--- src/rtl/mult_booth_seq.sv ---
`default_nettype none
// ============================================================================
//  Module      : mult_booth_seq
//  Description : Sequential radix-2 Booth multiplier, one product bit per
//                clock over a (2*WIDTH+1)-bit product state.
//  Revision    : 1.0 - initial release
// ============================================================================
module mult_booth_seq #(
   parameter int WIDTH = 32
) (
   input  logic                 clk,
   input  logic                 clr,
   input  logic                 start,
   input  logic [WIDTH-1:0]     multiplicand,
   input  logic [WIDTH-1:0]     multiplier,
   output logic                 busy,
   output logic                 data_ready,
   output logic [2*WIDTH-1:0]   product,
   output logic [WIDTH-1:0]     result,
   output logic                 overflow
);

   localparam int CNT_W = $clog2(WIDTH) + 1;
   localparam logic [CNT_W-1:0] c_last_iter = CNT_W'(WIDTH - 1);

   typedef enum logic [1:0] {
      IDLE = 2'd0,
      RUN  = 2'd1,
      DONE = 2'd2
   } state_t;

   state_t               r_state;
   logic [2*WIDTH:0]     r_p;
   logic [WIDTH-1:0]     r_m;
   logic [CNT_W-1:0]     r_count;
   logic                 r_busy;
   logic                 r_data_ready;

   logic [WIDTH-1:0]     w_a;
   logic [WIDTH:0]       w_a_ext;
   logic [WIDTH:0]       w_m_ext;
   logic [WIDTH:0]       w_u;
   logic [2*WIDTH:0]     w_p_next;
   logic [WIDTH:0]       w_hi;
   logic                 w_accept;

   assign w_a      = r_p[2*WIDTH:WIDTH+1];
   assign w_a_ext  = {w_a[WIDTH-1], w_a};
   assign w_m_ext  = {r_m[WIDTH-1], r_m};
   assign w_accept = start && (r_state != RUN);

   // The upper sum is one bit wider than A so that M = most-negative still
   // produces the right sign bit before the arithmetic shift.
   always_comb begin
      w_u = w_a_ext;
      case (r_p[1:0])
         2'b01:   w_u = w_a_ext + w_m_ext;
         2'b10:   w_u = w_a_ext - w_m_ext;
         default: w_u = w_a_ext;
      endcase
   end

   assign w_p_next = {w_u, r_p[WIDTH:1]};

   always_ff @(posedge clk or negedge clr) begin
      if (!clr) begin
         r_state      <= IDLE;
         r_p          <= '0;
         r_m          <= '0;
         r_count      <= '0;
         r_busy       <= 1'b0;
         r_data_ready <= 1'b0;
      end else begin
         case (r_state)
            RUN: begin
               r_p     <= w_p_next;
               r_count <= r_count + CNT_W'(1);
               if (r_count == c_last_iter) begin
                  r_state      <= DONE;
                  r_busy       <= 1'b0;
                  r_data_ready <= 1'b1;
               end
            end
            default: begin
               r_data_ready <= 1'b0;
               if (w_accept) begin
                  r_p     <= {{WIDTH{1'b0}}, multiplier, 1'b0};
                  r_m     <= multiplicand;
                  r_count <= '0;
                  r_state <= RUN;
                  r_busy  <= 1'b1;
               end else begin
                  r_state <= IDLE;
                  r_busy  <= 1'b0;
               end
            end
         endcase
      end
   end

   // Product fits in WIDTH signed bits only if P[2W:W] is a pure sign extension.
   assign w_hi       = r_p[2*WIDTH:WIDTH];
   assign overflow   = !((w_hi == '0) || (w_hi == '1));
   assign busy       = r_busy;
   assign data_ready = r_data_ready;
   assign product    = r_p[2*WIDTH:1];
   assign result     = r_p[WIDTH:1];

endmodule
`default_nettype wire

--- config.mk ---
export PLATFORM = ihp-sg13g2
export DESIGN_NAME = mult_booth_seq
export DESIGN_NICKNAME = d
export VERILOG_FILES = /design/src/rtl/mult_booth_seq.sv
export SDC_FILE = /design/constraint.sdc
export NUM_CORES = 1
export LEC_CHECK = 0
export BUFFER_PORTS_ARGS = -buffer_cell sg13g2_buf_1
export CAP_MARGIN = 20
export CELL_PAD_IN_SITES_DETAIL_PLACEMENT = 1
export CELL_PAD_IN_SITES_GLOBAL_PLACEMENT = 1
export CORE_UTILIZATION = 40
export CTS_BUF_LIST = sg13g2_buf_16
export DETAILED_ROUTE_END_ITERATION = 12
export PLACE_DENSITY_LB_ADDON = 0.1
export SETUP_SLACK_MARGIN = 0.02
export SKIP_CTS_REPAIR_TIMING = 1
export SLEW_MARGIN = 20
export SYNTH_ARGS = -nofsm -noshare
export SYNTH_HDL_FRONTEND = slang
export SYNTH_SLANG_ARGS = --single-unit
--- constraint.sdc ---
create_clock -name clk -period 2.85 [get_ports clk]
set_input_delay 0.285 -clock clk [delete_from_list [all_inputs] [get_ports clk]]
set_output_delay 0.285 -clock clk [all_outputs]
set_load 0.1 [all_outputs]
--- ihp-sg13g2_excerpts/config.mk ---
# From ihp-sg13g2/config.mk (excerpt)
# A value set with ?= is a default, which the design's own settings replace.
export DONT_USE_CELLS += \
sg13g2_lgcp_1 \
sg13g2_sighold \
sg13g2_slgcp_1 \
sg13g2_dfrbp_2
export MIN_ROUTING_LAYER    ?= Metal2
export MAX_ROUTING_LAYER    ?= Metal5
--- ihp-sg13g2_excerpts/tech.lef ---
# From ihp-sg13g2/lef/sg13g2_tech.lef (excerpt)
LAYER Metal2
  TYPE ROUTING ;
  DIRECTION VERTICAL ;
  PITCH 0.48 ;
  WIDTH 0.20 ;
END Metal2
LAYER Metal3
  TYPE ROUTING ;
  DIRECTION HORIZONTAL ;
  PITCH 0.42 ;
  WIDTH 0.20 ;
END Metal3
LAYER Metal4
  TYPE ROUTING ;
  DIRECTION VERTICAL ;
  PITCH 0.48 ;
  WIDTH 0.20 ;
END Metal4
LAYER Metal5
  TYPE ROUTING ;
  DIRECTION HORIZONTAL ;
  PITCH 0.42 ;
  WIDTH 0.20 ;
END Metal5
# From ihp-sg13g2/lef/sg13g2_stdcell.lef (excerpt)
SITE CoreSite
  CLASS CORE ;
  SIZE 0.48 BY 3.78 ;
END CoreSite
--- ihp-sg13g2_excerpts/setRC.tcl ---
# From ihp-sg13g2/setRC.tcl (excerpt)
# kohm/um and pF/um, for estimates until the routed wires are extracted.
set_layer_rc -layer Metal2 -resistance 2.53519E-03 -capacitance 1.69121E-04
set_layer_rc -layer Metal3 -resistance 1.54329E-03 -capacitance 1.82832E-04
set_layer_rc -layer Metal4 -resistance 6.31424E-04 -capacitance 1.66454E-04
set_layer_rc -layer Metal5 -resistance 6.84051E-04 -capacitance 8.57431E-05
set_wire_rc -signal -resistance 2.07259E-03 -capacitance 1.73072E-04
set_wire_rc -clock -resistance 2.48603E-03 -capacitance 1.44812E-04
--- ihp-sg13g2_excerpts/cells.lib ---
/* Parts of the Liberty data used for synthesis and timing (excerpt, values as in the source).
   Cells: for some kinds of gate, the type with the most instances after synthesis of the first run.
   It also covers part of the worst setup path after synthesis of the first run. Some of that path's
   arcs have their delay table, in full. The other tables are samples, cut to their first index
   points. Everything else is left out. */
/* ihp-sg13g2/lib/sg13g2_stdcell_typ_1p20V_25C.lib */
library (sg13g2_stdcell_typ_1p20V_25C) {
  delay_model : table_lookup;
  capacitive_load_unit (1,pf);
  leakage_power_unit : "1pW";
  time_unit : "1ns";
  voltage_unit : "1V";
  nom_temperature : 25;
  nom_voltage : 1.2;
  operating_conditions (sg13g2_stdcell_typ_1p20V_25C) {
    process : 1;
    temperature : 25;
    voltage : 1.2;
  }
  power_lut_template (POWER_7x7ds1) {
    variable_1 : input_transition_time;
    variable_2 : total_output_net_capacitance;
  }
  lu_table_template (TIMING_DELAY_7x7ds1) {
    variable_1 : input_net_transition;
    variable_2 : total_output_net_capacitance;
  }
  power_lut_template (passive_POWER_7x1ds1) {
    variable_1 : input_transition_time;
  }
  cell (sg13g2_and2_1) {
    area : 9.072;
    pin (X) {
      direction : "output";
      function : "(A*B)";
      timing () {
        related_pin : "B";
        timing_sense : positive_unate;
        timing_type : combinational;
        cell_fall (TIMING_DELAY_7x7ds1) {
          index_1 ("0.0186, 0.0966, 0.174, 0.3294, 0.6408, 1.263, 2.5074");
          index_2 ("0.001, 0.0234, 0.039, 0.0648, 0.108, 0.18, 0.3");
          values ( \
            "0.0614448, 0.117965, 0.153018, 0.210706, 0.306659, 0.466508, 0.732921", \
            "0.0973659, 0.155017, 0.190214, 0.247848, 0.344, 0.503835, 0.770086", \
            "0.120862, 0.179861, 0.215178, 0.272913, 0.36892, 0.528953, 0.795142", \
            "0.154212, 0.216689, 0.252002, 0.309939, 0.406068, 0.566132, 0.832455", \
            "0.199945, 0.269128, 0.304506, 0.362277, 0.458214, 0.618285, 0.88465", \
            "0.256306, 0.336777, 0.373573, 0.431159, 0.526749, 0.68673, 0.952606", \
            "0.325908, 0.424188, 0.463893, 0.524454, 0.62005, 0.77953, 1.04597" \
          );
        }
      }
    }
    pin (A) {
      direction : "input";
      capacitance : 0.00254256;
      rise_capacitance : 0.00254437;
      fall_capacitance : 0.00254074;
    }
    pin (B) {
      direction : "input";
      capacitance : 0.00253612;
      rise_capacitance : 0.0025895;
      fall_capacitance : 0.00248274;
    }
  }
  cell (sg13g2_buf_1) {
    area : 7.2576;
    cell_leakage_power : 110.317;
    pin (X) {
      direction : "output";
      function : "A";
      internal_power () {
        related_pin : "A";
        rise_power (POWER_7x7ds1) {
          index_1 ("0.0186, 0.0966, 0.174");
          index_2 ("0.001, 0.0234");
          values ( \
            "0.00571442, 0.00612442", \
            "0.00544305, 0.00577911", \
            "0.00548104, 0.00572757" \
          );
        }
      }
    }
    pin (A) {
      direction : "input";
      capacitance : 0.00226339;
      rise_capacitance : 0.00229273;
      fall_capacitance : 0.00223405;
    }
  }
  cell (sg13g2_dfrbpq_1) {
    area : 48.9888;
    cell_leakage_power : 510.516;
    pin (Q) {
      direction : "output";
      function : "IQ";
    }
    pin (CLK) {
      direction : "input";
      capacitance : 0.00276968;
      rise_capacitance : 0.00296935;
      fall_capacitance : 0.00253673;
      internal_power () {
        rise_power (passive_POWER_7x1ds1) {
          index_1 ("0.0186, 0.0966, 0.174");
          values ( \
            "0.0110468, 0.0106605, 0.0106869" \
          );
        }
      }
    }
    pin (D) {
      direction : "input";
      capacitance : 0.00141962;
      rise_capacitance : 0.00140953;
      fall_capacitance : 0.00142972;
    }
    pin (RESET_B) {
      direction : "input";
      capacitance : 0.00508666;
      rise_capacitance : 0.00509659;
      fall_capacitance : 0.00507838;
    }
    ff (IQ,IQN) {
      clear : "RESET_B'";
      clocked_on : "CLK";
      next_state : "D";
    }
  }
  cell (sg13g2_nand2_1) {
    area : 7.2576;
    cell_leakage_power : 81.2456;
    pin (Y) {
      direction : "output";
      function : "!(A*B)";
    }
    pin (A) {
      direction : "input";
      capacitance : 0.00288593;
      rise_capacitance : 0.00292764;
      fall_capacitance : 0.00284422;
    }
    pin (B) {
      direction : "input";
      capacitance : 0.00297812;
      rise_capacitance : 0.00309603;
      fall_capacitance : 0.0028602;
    }
  }
  cell (sg13g2_nand4_1) {
    area : 10.8864;
    pin (Y) {
      direction : "output";
      function : "!(A*B*C*D)";
      timing () {
        related_pin : "B";
        timing_sense : negative_unate;
        timing_type : combinational;
        cell_fall (TIMING_DELAY_7x7ds1) {
          index_1 ("0.0186, 0.0966, 0.174, 0.3294, 0.6408, 1.263, 2.5074");
          index_2 ("0.001, 0.0234, 0.039, 0.0648, 0.108, 0.18, 0.3");
          values ( \
            "0.0712232, 0.249198, 0.371532, 0.573904, 0.912287, 1.4768, 2.41725", \
            "0.0971045, 0.281225, 0.404159, 0.607289, 0.945852, 1.51009, 2.45048", \
            "0.115536, 0.311595, 0.435433, 0.638403, 0.97753, 1.54208, 2.48256", \
            "0.142168, 0.366828, 0.495835, 0.701153, 1.0408, 1.60588, 2.54714", \
            "0.179651, 0.458491, 0.602686, 0.821321, 1.16821, 1.73442, 2.67545", \
            "0.235331, 0.597597, 0.774187, 1.02576, 1.4034, 1.98936, 2.93715", \
            "0.322433, 0.80121, 1.02814, 1.34115, 1.78887, 2.44142, 3.4374" \
          );
        }
      }
    }
    pin (A) {
      direction : "input";
      capacitance : 0.00287103;
      rise_capacitance : 0.00290247;
      fall_capacitance : 0.00283958;
    }
    pin (B) {
      direction : "input";
      capacitance : 0.00301034;
      rise_capacitance : 0.00310698;
      fall_capacitance : 0.00291369;
    }
    pin (C) {
      direction : "input";
      capacitance : 0.00302907;
      rise_capacitance : 0.00313842;
      fall_capacitance : 0.00291972;
    }
    pin (D) {
      direction : "input";
      capacitance : 0.00299934;
      rise_capacitance : 0.00312127;
      fall_capacitance : 0.00287742;
    }
  }
  cell (sg13g2_nor2_1) {
    area : 7.2576;
    cell_leakage_power : 82.9235;
    pin (Y) {
      direction : "output";
      function : "!(A+B)";
    }
    pin (A) {
      direction : "input";
      capacitance : 0.00304068;
      rise_capacitance : 0.00301218;
      fall_capacitance : 0.00306918;
    }
    pin (B) {
      direction : "input";
      capacitance : 0.00291906;
      rise_capacitance : 0.00299277;
      fall_capacitance : 0.00284534;
    }
  }
  cell (sg13g2_nor2_2) {
    area : 10.8864;
    pin (Y) {
      direction : "output";
      function : "!(A+B)";
      timing () {
        related_pin : "B";
        timing_sense : negative_unate;
        timing_type : combinational;
        cell_fall (TIMING_DELAY_7x7ds1) {
          index_1 ("0.0186, 0.0966, 0.174, 0.3294, 0.6408, 1.263, 2.5074");
          index_2 ("0.001, 0.0234, 0.039, 0.0648, 0.108, 0.18, 0.3");
          values ( \
            "0.0197571, 0.0476104, 0.0650549, 0.0937577, 0.141823, 0.221673, 0.354802", \
            "0.0386333, 0.0870498, 0.10944, 0.141944, 0.191559, 0.271936, 0.405015", \
            "0.0485818, 0.112864, 0.141504, 0.180362, 0.23623, 0.320312, 0.454285", \
            "0.060578, 0.150354, 0.188545, 0.239802, 0.308881, 0.40617, 0.549165", \
            "0.0757694, 0.202549, 0.257308, 0.327136, 0.420615, 0.5438, 0.714947", \
            "0.0931214, 0.270547, 0.349765, 0.451501, 0.580804, 0.751288, 0.973879", \
            "0.108972, 0.352664, 0.46555, 0.612956, 0.803258, 1.04346, 1.35258" \
          );
        }
      }
    }
    pin (A) {
      direction : "input";
      capacitance : 0.00580332;
      rise_capacitance : 0.0057576;
      fall_capacitance : 0.00584904;
    }
    pin (B) {
      direction : "input";
      capacitance : 0.00560432;
      rise_capacitance : 0.00575112;
      fall_capacitance : 0.00545751;
    }
  }
  cell (sg13g2_o21ai_1) {
    area : 9.072;
    cell_leakage_power : 126.64;
    pin (Y) {
      direction : "output";
      function : "!((A1+A2)*B1)";
    }
    pin (A1) {
      direction : "input";
      capacitance : 0.00337155;
      rise_capacitance : 0.00346418;
      fall_capacitance : 0.00327892;
    }
    pin (A2) {
      direction : "input";
      capacitance : 0.0033406;
      rise_capacitance : 0.00352754;
      fall_capacitance : 0.00315366;
    }
    pin (B1) {
      direction : "input";
      capacitance : 0.00320963;
      rise_capacitance : 0.00329962;
      fall_capacitance : 0.00311964;
    }
  }
}
* The excerpt's cells in the synthesized netlist of the first run *
instances and area
  library cell      count  area (um^2)
  buf_1             184    1,335.4
  o21ai_1           121    1,097.7
  dfrbpq_1          105    5,143.8
  nand2_1           82     595.1
  nor2_1            75     544.3
  nand4_1           25     272.2
  and2_1            15     136.1
  nor2_2            2      21.8
  other types (28)  475    5,596.7
  total             1,084  14,743.1

* Cell delays on the worst setup path before layout of the first run *
OpenSTA, ideal clock, no wires.

start of the path
  path kind = register to register
  clock arrival at the launching flip-flop = 0.0000 ns

arcs
  library cell  timing arc  transitions   input transition (ns)  fanout  load (pF)  cell delay (ns)  arrival at the output (ns)
  dfrbpq_1      CLK -> Q    rise -> fall  0.0000                 2       0.0142     0.1775           0.1775
  buf_8         A -> X      fall -> fall  0.0522                 10      0.0292     0.0891           0.2666
  or4_1         B -> X      fall -> fall  0.0276                 1       0.0036     0.1942           0.4608
  buf_4         A -> X      fall -> fall  0.0439                 9       0.0279     0.0933           0.5542
  nor3_2        B -> Y      fall -> rise  0.0367                 6       0.0186     0.1494           0.7035
  nand4_1       B -> Y      rise -> fall  0.1553                 4       0.0168     0.2470           0.9505
  nor4_2        D -> Y      fall -> rise  0.2231                 3       0.0122     0.1854           1.1360
  nand2b_2      B -> Y      rise -> fall  0.1849                 1       0.0036     0.0696           1.2056
  buf_4         A -> X      fall -> fall  0.0509                 8       0.0256     0.0951           1.3007
  nor4_2        D -> Y      fall -> rise  0.0352                 2       0.0057     0.0961           1.3968
  nor2b_2       B_N -> Y    rise -> rise  0.1143                 2       0.0057     0.1363           1.5331
  nor2b_2       B_N -> Y    rise -> rise  0.0476                 2       0.0061     0.1079           1.6410
  nor2_1        B -> Y      rise -> fall  0.0522                 1       0.0051     0.0425           1.6834
  xnor2_1       B -> Y      fall -> fall  0.0373                 3       0.0108     0.1197           1.8031
  or2_1         B -> X      fall -> fall  0.0843                 3       0.0079     0.1332           1.9363
  and2_1        B -> X      fall -> fall  0.0432                 1       0.0029     0.0776           2.0139
  nand4_1       D -> Y      fall -> rise  0.0222                 1       0.0031     0.0420           2.0559
  nand4_1       C -> Y      rise -> fall  0.0546                 3       0.0109     0.1709           2.2268
  a21oi_1       A2 -> Y     fall -> rise  0.1565                 1       0.0058     0.1270           2.3538
  nor2_2        B -> Y      rise -> fall  0.0868                 2       0.0109     0.0566           2.4104
  xnor2_1       B -> Y      fall -> fall  0.0392                 2       0.0053     0.0979           2.5083
  or4_1         C -> X      fall -> fall  0.0600                 1       0.0028     0.1870           2.6953
  nand3_1       A -> Y      fall -> rise  0.0417                 1       0.0014     0.0339           2.7292

end of the path
  data arrival time = 2.7292 ns
  data required time = 2.7297 ns
  setup slack = 0.0006 ns

==> results.json, run 1 <==
{
  "status": "complete, but fails checks",
  "violations": "max-fanout violations, negative setup slack",
  "die_w_um": 227.0,
  "clock_path_buffers": 2,
  "gp_congestion": 0.5850,
  "cts_buffers": 17,
  "cp.arrival_ps": 3020,
  "synthCells": 1084,
  "num_rows": 50,
  "tightest_slew_ps": 444.9,
  "min_period_ps": 2918,
  "hold_violations": 0,
  "worstSetupStartpoint": "r_m[2]",
  "synth-main-ff-cell": "dfrbpq_1",
  "path_clk_slew_ps": 30,
  "worst-setup-path-type": "flip-flop to flip-flop",
  "wl_metal2_um": 19820,
  "cts_sinks": 105,
  "hold_path_class": "input port to flip-flop",
  "hp-start": "multiplicand[12]",
  "final_core_util": 0.4733,
  "fin_ws_ps": -68.25,
  "fin_skew_ps": 12.76,
  "max_freq_ghz": 0.3427,
  "grt_pass1_wl_um": 54860,
  "drt_iter0_markers": 315,
  "grt_use_total": 0.09107,
  "htreeDepth": 4,
  "crit_path_max_fanout": 4,
  "fp.dieH_um": 227.0,
  "ios": 166,
  "drv_fanout": 1,
  "io_buffers": 165,
  "syn_avg_cell_area_um2": 13.60,
  "syn_nets": 1151,
  "n_fill_cell": 2630,
  "maxSlewViolCount": 0,
  "clk_latency_ps": 230,
  "drtPass1Iterations": 4,
  "drive_gt1_frac": 0.05496,
  "synth_cell_types": 36,
  "critPathCaptureType": "flip-flop",
  "fin_crit_sh": 1.024,
  "tritoncts": "built",
  "drv_cap": 0,
  "cts_root_buf": "buf_16",
  "critPathLaunchType": "flip-flop",
  "r2r_start": "r_m[2]",
  "area_delta_synth_final_pct": 16.20,
  "ys_warn_count": 1,
  "viasPerCell": 5.934,
  "synth_seq_cells": 105,
  "tap_cells": 0,
  "ant_nets": 0,
  "drc": 0,
  "dp_hpwl_um": 28890,
  "ys_seq_area_frac": 0.3489,
  "maxSlewHeadroom": 0.8226,
  "num_antenna_cells": 0,
  "start_util": 0.4073,
  "overflow": 0,
  "fin_nets": 1372,
  "rsz0062_at_grt": "yes",
  "final_cell_mix": "buf_1 (376), o21ai_1 (121), dfrbpq_1 (101)",
  "wl_per_cell_um": 27.31,
  "grt_pass1_vias": 8182,
  "route.metal4.wl_um": 363,
  "setup_violations": 7,
  "grt_antenna_before_repair": 0,
  "metal3RoutedLength_um": 15600,
  "core_area_mm2": 0.03620,
  "via_count": 7774,
  "required_ps": 2950,
  "final_common_cell": "buf_1",
  "grt_max_degree": 17,
  "dieArea_mm2": 0.05152,
  "syn-cell-area_mm2": 0.01474,
  "wl_um": 35780
}
## cell families after synthesis
group | share of synthesized area
AO/OA/AOI/OAI | 0.1562
AND/OR/NAND/NOR | 0.2528
buffers and inverters | 0.1084
multiplexers | 0.04307
XOR/XNOR | 0.09058
flip-flops | 0.3489
## per-layer routing
| metal | GRT usage | part of all wire |
|---|---|---|
| Metal5 | 0 | 0 |
| Metal4 | 0.00008497 | 0.010 |
| Metal3 | 0.1428 | 0.44 |
| Metal2 | 0.2304 | 0.55 |
## worst paths after layout
path / cells after the start / endpoint / slack, ps
min in group asynchronous: 1 / r_m[27] / 470
worst min register to register: 1 / r_state[1] / 270
worst max register to register: 22 / r_p[55] / -70
worst min-delay path: 2 / r_m[12] / 250
max in group asynchronous: 4 / r_m[8] / 1680
worst max-delay path: 22 / r_p[55] / -70
## worst max-delay path: stages (launching register included)
cell and delay, ps:
dfrbpq_2 190, nor4_2 210, buf_1 120, nand3_1 90
buf_4 110, nor3_2 90, a21o_2 140, xor2_1 200
xnor2_1 150, or4_1 220, o21ai_1 60, a21oi_2 60
o21ai_1 80, buf_2 120, nand4_1 180, nand3_1 100
a21oi_2 80, o21ai_1 120, buf_2 110, xnor2_1 90
a22oi_1 100, xnor2_1 130, o21ai_1 80
## synth_stat cells (all sizes together) (6+ instances only)
library cell  number  share of area
nor2b             53          0.033
or2               12         0.0074
a221oi             7         0.0069
nand2             82          0.040
a21oi             74          0.046
nand4             25          0.018
xor2              26          0.026
nor3              22          0.015
nand3             22          0.014
o21ai            121          0.074
nor2              77          0.038
a22oi             20          0.015
mux2              35          0.043
and2              15         0.0092
nand3b            39          0.034
nor4              22          0.020
dfrbpq           105           0.35
a21o              16          0.014
inv               19         0.0070
or4                6         0.0059
nand2b            19          0.012
xnor2             66          0.065
buf              195           0.10
## sequential cells by signal (all words and copies together) (netlist names)
name and count:
r_m 32, r_count 6, r_p 65, r_state 2
## metrics by stage
step	setup WS, ps	hold WS [ps]	area (µm²)	setup TNS, ps	cells
4_1_cts	-199.7	217.6	16820	-922.3	1283
3_3_place_gp	-115.6	260.4	16010	-343.8	1259
6_report	-68.25	245.2	17130	-265.9	1310
5_1_grt	-357.9	189.3	17130	-2705	1310
3_5_place_dp	-180.8	264.3	16010	-866.3	1259
2_1_floorplan	29.61	244.9	14740	0	1084
## cell type report
cell class	instances	area [µm²]	area share
clock buffer	17	771.1	0.04501
clock inverter	7	38.10	0.002224
inverter	19	103.4	0.006037
multi-input combinational	765	8074	0.4713
sequential	105	5151	0.3007
timing repair buffer	397	2994	0.1748
Power of run 1 is not shown: default switching activity piles up to over one toggle a cycle in this logic, so the estimate is an artifact.
==> inputs of run 2 (changes only) <==
Settings changed: CORE_MARGIN from default to 20.
==> run 2 against run 1 <==
Net effect: the run still ends with max-fanout violations, negative setup slack unresolved; clock skew rose by 11 ps; cell count about the same; wire length is 1.3% higher; non-clock buffer count is 1 higher; register-to-register slack worse by 230 ps; global-route usage fell by 0.40 points; critical path depth rose by 10; clock-buffer cell count did not move; critical path type unchanged; highest routed layer is now Metal5.
==> results.json, run 2 (synthesis results as in run 1) <==
{
  "largest_registers": "r_p: 65 flops, r_m: 32 flops, r_count: 6 flops",
  "n_fill_cell": 2638,
  "fin_ws_ps": -299.8,
  "clock_path_buffers": 2,
  "via_count": 7756,
  "start_util": 0.4073,
  "rsz0062_at_grt": "yes",
  "max_stage_delay_ps": 180,
  "min_period_ps": 3150,
  "dp_hpwl_um": 28820,
  "ios": 166,
  "grt_pass1_vias": 8038,
  "tritoncts": "built",
  "grt_antenna_before_repair": 0,
  "status": "complete, but fails checks",
  "grt_pass1_wl_um": 55170,
  "drive_gt1_frac": 0.06255,
  "fin_skew_ps": 23.75,
  "final_common_cell": "buf_1",
  "wl_um": 36240,
  "violations": "max-fanout violations, negative setup slack",
  "clk_latency_ps": 230,
  "ant_nets": 0,
  "min_delay_path_depth": 2,
  "io_buffers": 165,
  "cp.arrival_ps": 3230,
  "rr_worst_depth": 32,
  "regMostFlops": "r_p",
  "route.metal4.wl_um": 834,
  "num_rows": 50,
  "max_freq_ghz": 0.3175,
  "path_clk_slew_ps": 30,
  "num_antenna_cells": 0,
  "maxSlewHeadroom": 0.8188,
  "critPathCaptureType": "flip-flop",
  "viasPerCell": 5.916,
  "tightest_slew_ps": 454.3,
  "hold_path_class": "input port to flip-flop",
  "cts_root_buf": "buf_16",
  "setup_violations": 11,
  "grt_use_total": 0.08708,
  "cts_buffers": 17,
  "largest_reg_flops": 65,
  "drtPass1Iterations": 4,
  "tap_cells": 0,
  "maxUsedRoutingLayer": "Metal5",
  "crit_path_max_fanout": 5,
  "fin_nets": 1373,
  "cp_slowest_cell": "dfrbpq_2",
  "gp_congestion": 0.5811,
  "die_w_um": 232.0,
  "drc": 0,
  "maxSlewViolCount": 0,
  "drv_fanout": 1,
  "final_cell_mix": "buf_1 (373), o21ai_1 (121), dfrbpq_1 (102)",
  "cts_sinks": 105,
  "wl_metal2_um": 19580,
  "required_ps": 2930,
  "metal3RoutedLength_um": 15820,
  "core_area_mm2": 0.03620,
  "drt_iter0_markers": 357,
  "htreeDepth": 4,
  "overflow": 0,
  "worst-setup-path-type": "flip-flop to flip-flop",
  "area_delta_synth_final_pct": 16.44,
  "multi_input_area_mm2": 0.008098,
  "fp.dieH_um": 232.0,
  "dieArea_mm2": 0.05382,
  "crit_top_cell": "buf_1",
  "drv_cap": 0,
  "critPathLaunchType": "flip-flop",
  "grt_max_degree": 17,
  "fin_crit_sh": 1.105,
  "hold_violations": 0,
  "preCtsSetupSlack_ps": -212.1,
  "wl_per_cell_um": 27.64,
  "final.setup.tns_ps": -1778,
  "seqCellArea_mm2": 0.005149
}
-- run 2: changes by cell type in the layout (fill, tap and decap cells not counted), sizes merged --
cell	previous run	this run
buf	414	415
-- run 2: critical path: cells and delay by family, from the launching register on --
family / cells / cell delay (ps)
AO/OA/AOI/OAI: 5 / 460
flip-flops: 1 / 180
XOR/XNOR: 2 / 230
buffers and inverters: 20 / 1550
AND/OR/NAND/NOR: 5 / 570
-- run 2: area by class of cell --
type	count	area share
clock buffers	17	0.04492
clock inverters	7	0.002219
inverters	19	0.006024
multi-input cells	765	0.4717
flip-flops and latches	105	0.2999
repair buffers	398	0.1752
-- run 2: final timing paths --
check	from	endpoint	slack, ps
max	r_m[2]	r_p[44]	-300
min	multiplicand[9]	r_m[9]	240
max reg2reg	r_m[2]	r_p[44]	-300
min reg2reg	r_count[5]	r_state[1]	260
max in group asynchronous	clr	r_p[44]	1730
min in group asynchronous	clr	r_p[63]	410
-- run 2: per-stage QoR --
stage               std cells  hold WS [ps]  cell area [µm²]  utilization
floorplan                1084         244.9            14740            -
global placement         1244         264.5            15910       0.4394
detailed placement       1244         260.4            15910       0.4394
CTS                      1268         227.9            16720       0.4618
global route             1311         170.7            17170       0.4743
finish                   1311         244.0            17170       0.4743
-- run 2: layer usage --
layer / track usage / up-vias
Metal5: 0 / -
Metal4: 0.0002420 / 2
Metal3: 0.1368 / 109
Metal2: 0.2204 / 3517
Metal1: - / 4128
Power of run 2 is left out for the same reason.
==> inputs of run 3 (changes only) <==
Settings changed: ABC_CLOCK_PERIOD_IN_PS from default to 2850, CORE_ASPECT_RATIO from default to 1.75.
==> run 3 against run 2 <==
Net effect: the run still ends with max-fanout violations, negative setup slack unresolved; hold slack improved by 5.8 ps; maximum frequency increased by 5.0%; register-to-register slack better by 150 ps.
==> results.json, run 3 (synthesis results as in run 1) <==
{
  "drtPass1Iterations": 4,
  "min_period_ps": 2999,
  "fin_skew_ps": 5.928,
  "gp_congestion": 0.5744,
  "final_cell_mix": "buf_1 (381), o21ai_1 (121), dfrbpq_1 (100)",
  "dp_hpwl_um": 30380,
  "hold_path_class": "input port to flip-flop",
  "viasPerCell": 5.913,
  "drive_gt1_frac": 0.06712,
  "overflow": 0,
  "final_common_cell": "buf_1",
  "start_util": 0.4077,
  "fin_ws_ps": -149.3,
  "wl_per_cell_um": 28.30,
  "finalNonFillerCells": 1326,
  "status": "complete, but fails checks",
  "largest_reg_flops": 65,
  "grt_max_degree": 17,
  "holdWs_ps": 249.8,
  "grt_pass1_vias": 8117,
  "grt_antenna_before_repair": 0,
  "drv_cap": 0,
  "num_antenna_cells": 0,
  "drv_fanout": 1,
  "num_rows": 66,
  "cts_root_buf": "buf_16",
  "fp.dieH_um": 294.0,
  "worst-setup-path-type": "flip-flop to flip-flop",
  "cp.arrival_ps": 3100,
  "tightest_slew_ps": 498.3,
  "final.setup.tns_ps": -755.0,
  "grt_use_total": 0.09233,
  "seqCellArea_mm2": 0.005153,
  "setup_violations": 7,
  "io_buffers": 165,
  "via_count": 7841,
  "crit_path_max_fanout": 5,
  "clk_latency_ps": 220,
  "required_ps": 2950,
  "critPathBufInv": 4,
  "violations": "max-fanout violations, negative setup slack",
  "critPathLaunchType": "flip-flop",
  "die_w_um": 185.1,
  "cts_sinks": 105,
  "maxSlewViolCount": 0,
  "max_stage_delay_ps": 210,
  "wl_um": 37530,
  "grt_pass1_wl_um": 57120,
  "cp_top_family": "simple AND/OR/NAND/NOR gates",
  "core_area_mm2": 0.03616,
  "preCtsSetupSlack_ps": -193.3,
  "path_cells": "buf_2, nor4_2, nand3_1, buf_4, nor3_2, a21o_2, xor2_1, xnor2_1, or4_1, o21ai_1, a21oi_2, a21o_1, a21o_1, nand4_1, nand4_1, nand4_1, buf_4, a21oi_2, nor2_2, a21oi_2, buf_1, o21ai_1, nand3_1",
  "ant_nets": 0,
  "area_delta_synth_final_pct": 17.31,
  "hold_violations": 0,
  "rsz0062_at_grt": "yes",
  "n_fill_cell": 2678,
  "multi_input_area_mm2": 0.008094,
  "clock_path_buffers": 2,
  "cp_slowest_cell": "xor2_1",
  "path_clk_slew_ps": 30,
  "max_freq_ghz": 0.3334,
  "critPathCaptureType": "flip-flop",
  "placedCellCount": 1283,
  "drc": 0,
  "tritoncts": "built",
  "maxSlewHeadroom": 0.8013,
  "largest_registers": "r_p: 65 flops, r_m: 32 flops, r_count: 6 flops",
  "drt_iter0_markers": 400,
  "fin_crit_sh": 1.052,
  "fin_nets": 1388,
  "tap_cells": 0,
  "cts_buffers": 17,
  "dieArea_mm2": 0.05442,
  "regMostFlops": "r_p",
  "ios": 166,
  "htreeDepth": 4
}
-- run 3: changes by cell type in the layout (fill, tap and decap cells not counted), moves of 3 or more --
| cell | before | now |
|---|---|---|
| buf_1 | 373 | 381 |
| nor3_1 | 17 | 14 |
| buf_2 | 18 | 22 |
| buf_4 | 3 | 7 |
| nor3_2 | 5 | 8 |
-- run 3: worst paths after layout --
path                                  start    endpoint  slack, ps  cells after the start
setup / recovery                     r_m[5]     r_p[63]       -150                     23
hold / removal             multiplicand[16]     r_m[16]        250                      2
setup reg to reg                     r_m[5]     r_p[63]       -150                     23
hold reg to reg                  r_count[5]  r_state[1]        280                      1
max in group asynchronous               clr     r_p[38]       1650                      4
min in group asynchronous               clr      r_p[6]        380                      1
-- run 3: layer usage --
metal / GRT usage / routed length (µm) / share of wire / vias to the layer above
Metal3: 0.1310 / 15010 / 0.40 / 129
Metal5: 0 / 14 / 0.00037 / -
Metal1: - / - / - / 4163
Metal2: 0.2471 / 21420 / 0.57 / 3547
Metal4: 0.004360 / 1084 / 0.029 / 2
-- run 3: layout make-up --
type | instances | share of cell area
sequential | 105 | 0.2979
timing repair buffer | 413 | 0.1814
multi-input combinational | 765 | 0.4680
inverter | 19 | 0.005979
clock buffer | 17 | 0.04458
clock inverter | 7 | 0.002203
-- run 3: per-stage QoR --
step,area (µm²),util
floorplan,14740,-
global placement,16190,0.4478
detailed placement,16190,0.4478
finish,17300,0.4783
CTS,17000,0.4701
global route,17300,0.4783
Power of run 3 is left out for the same reason.
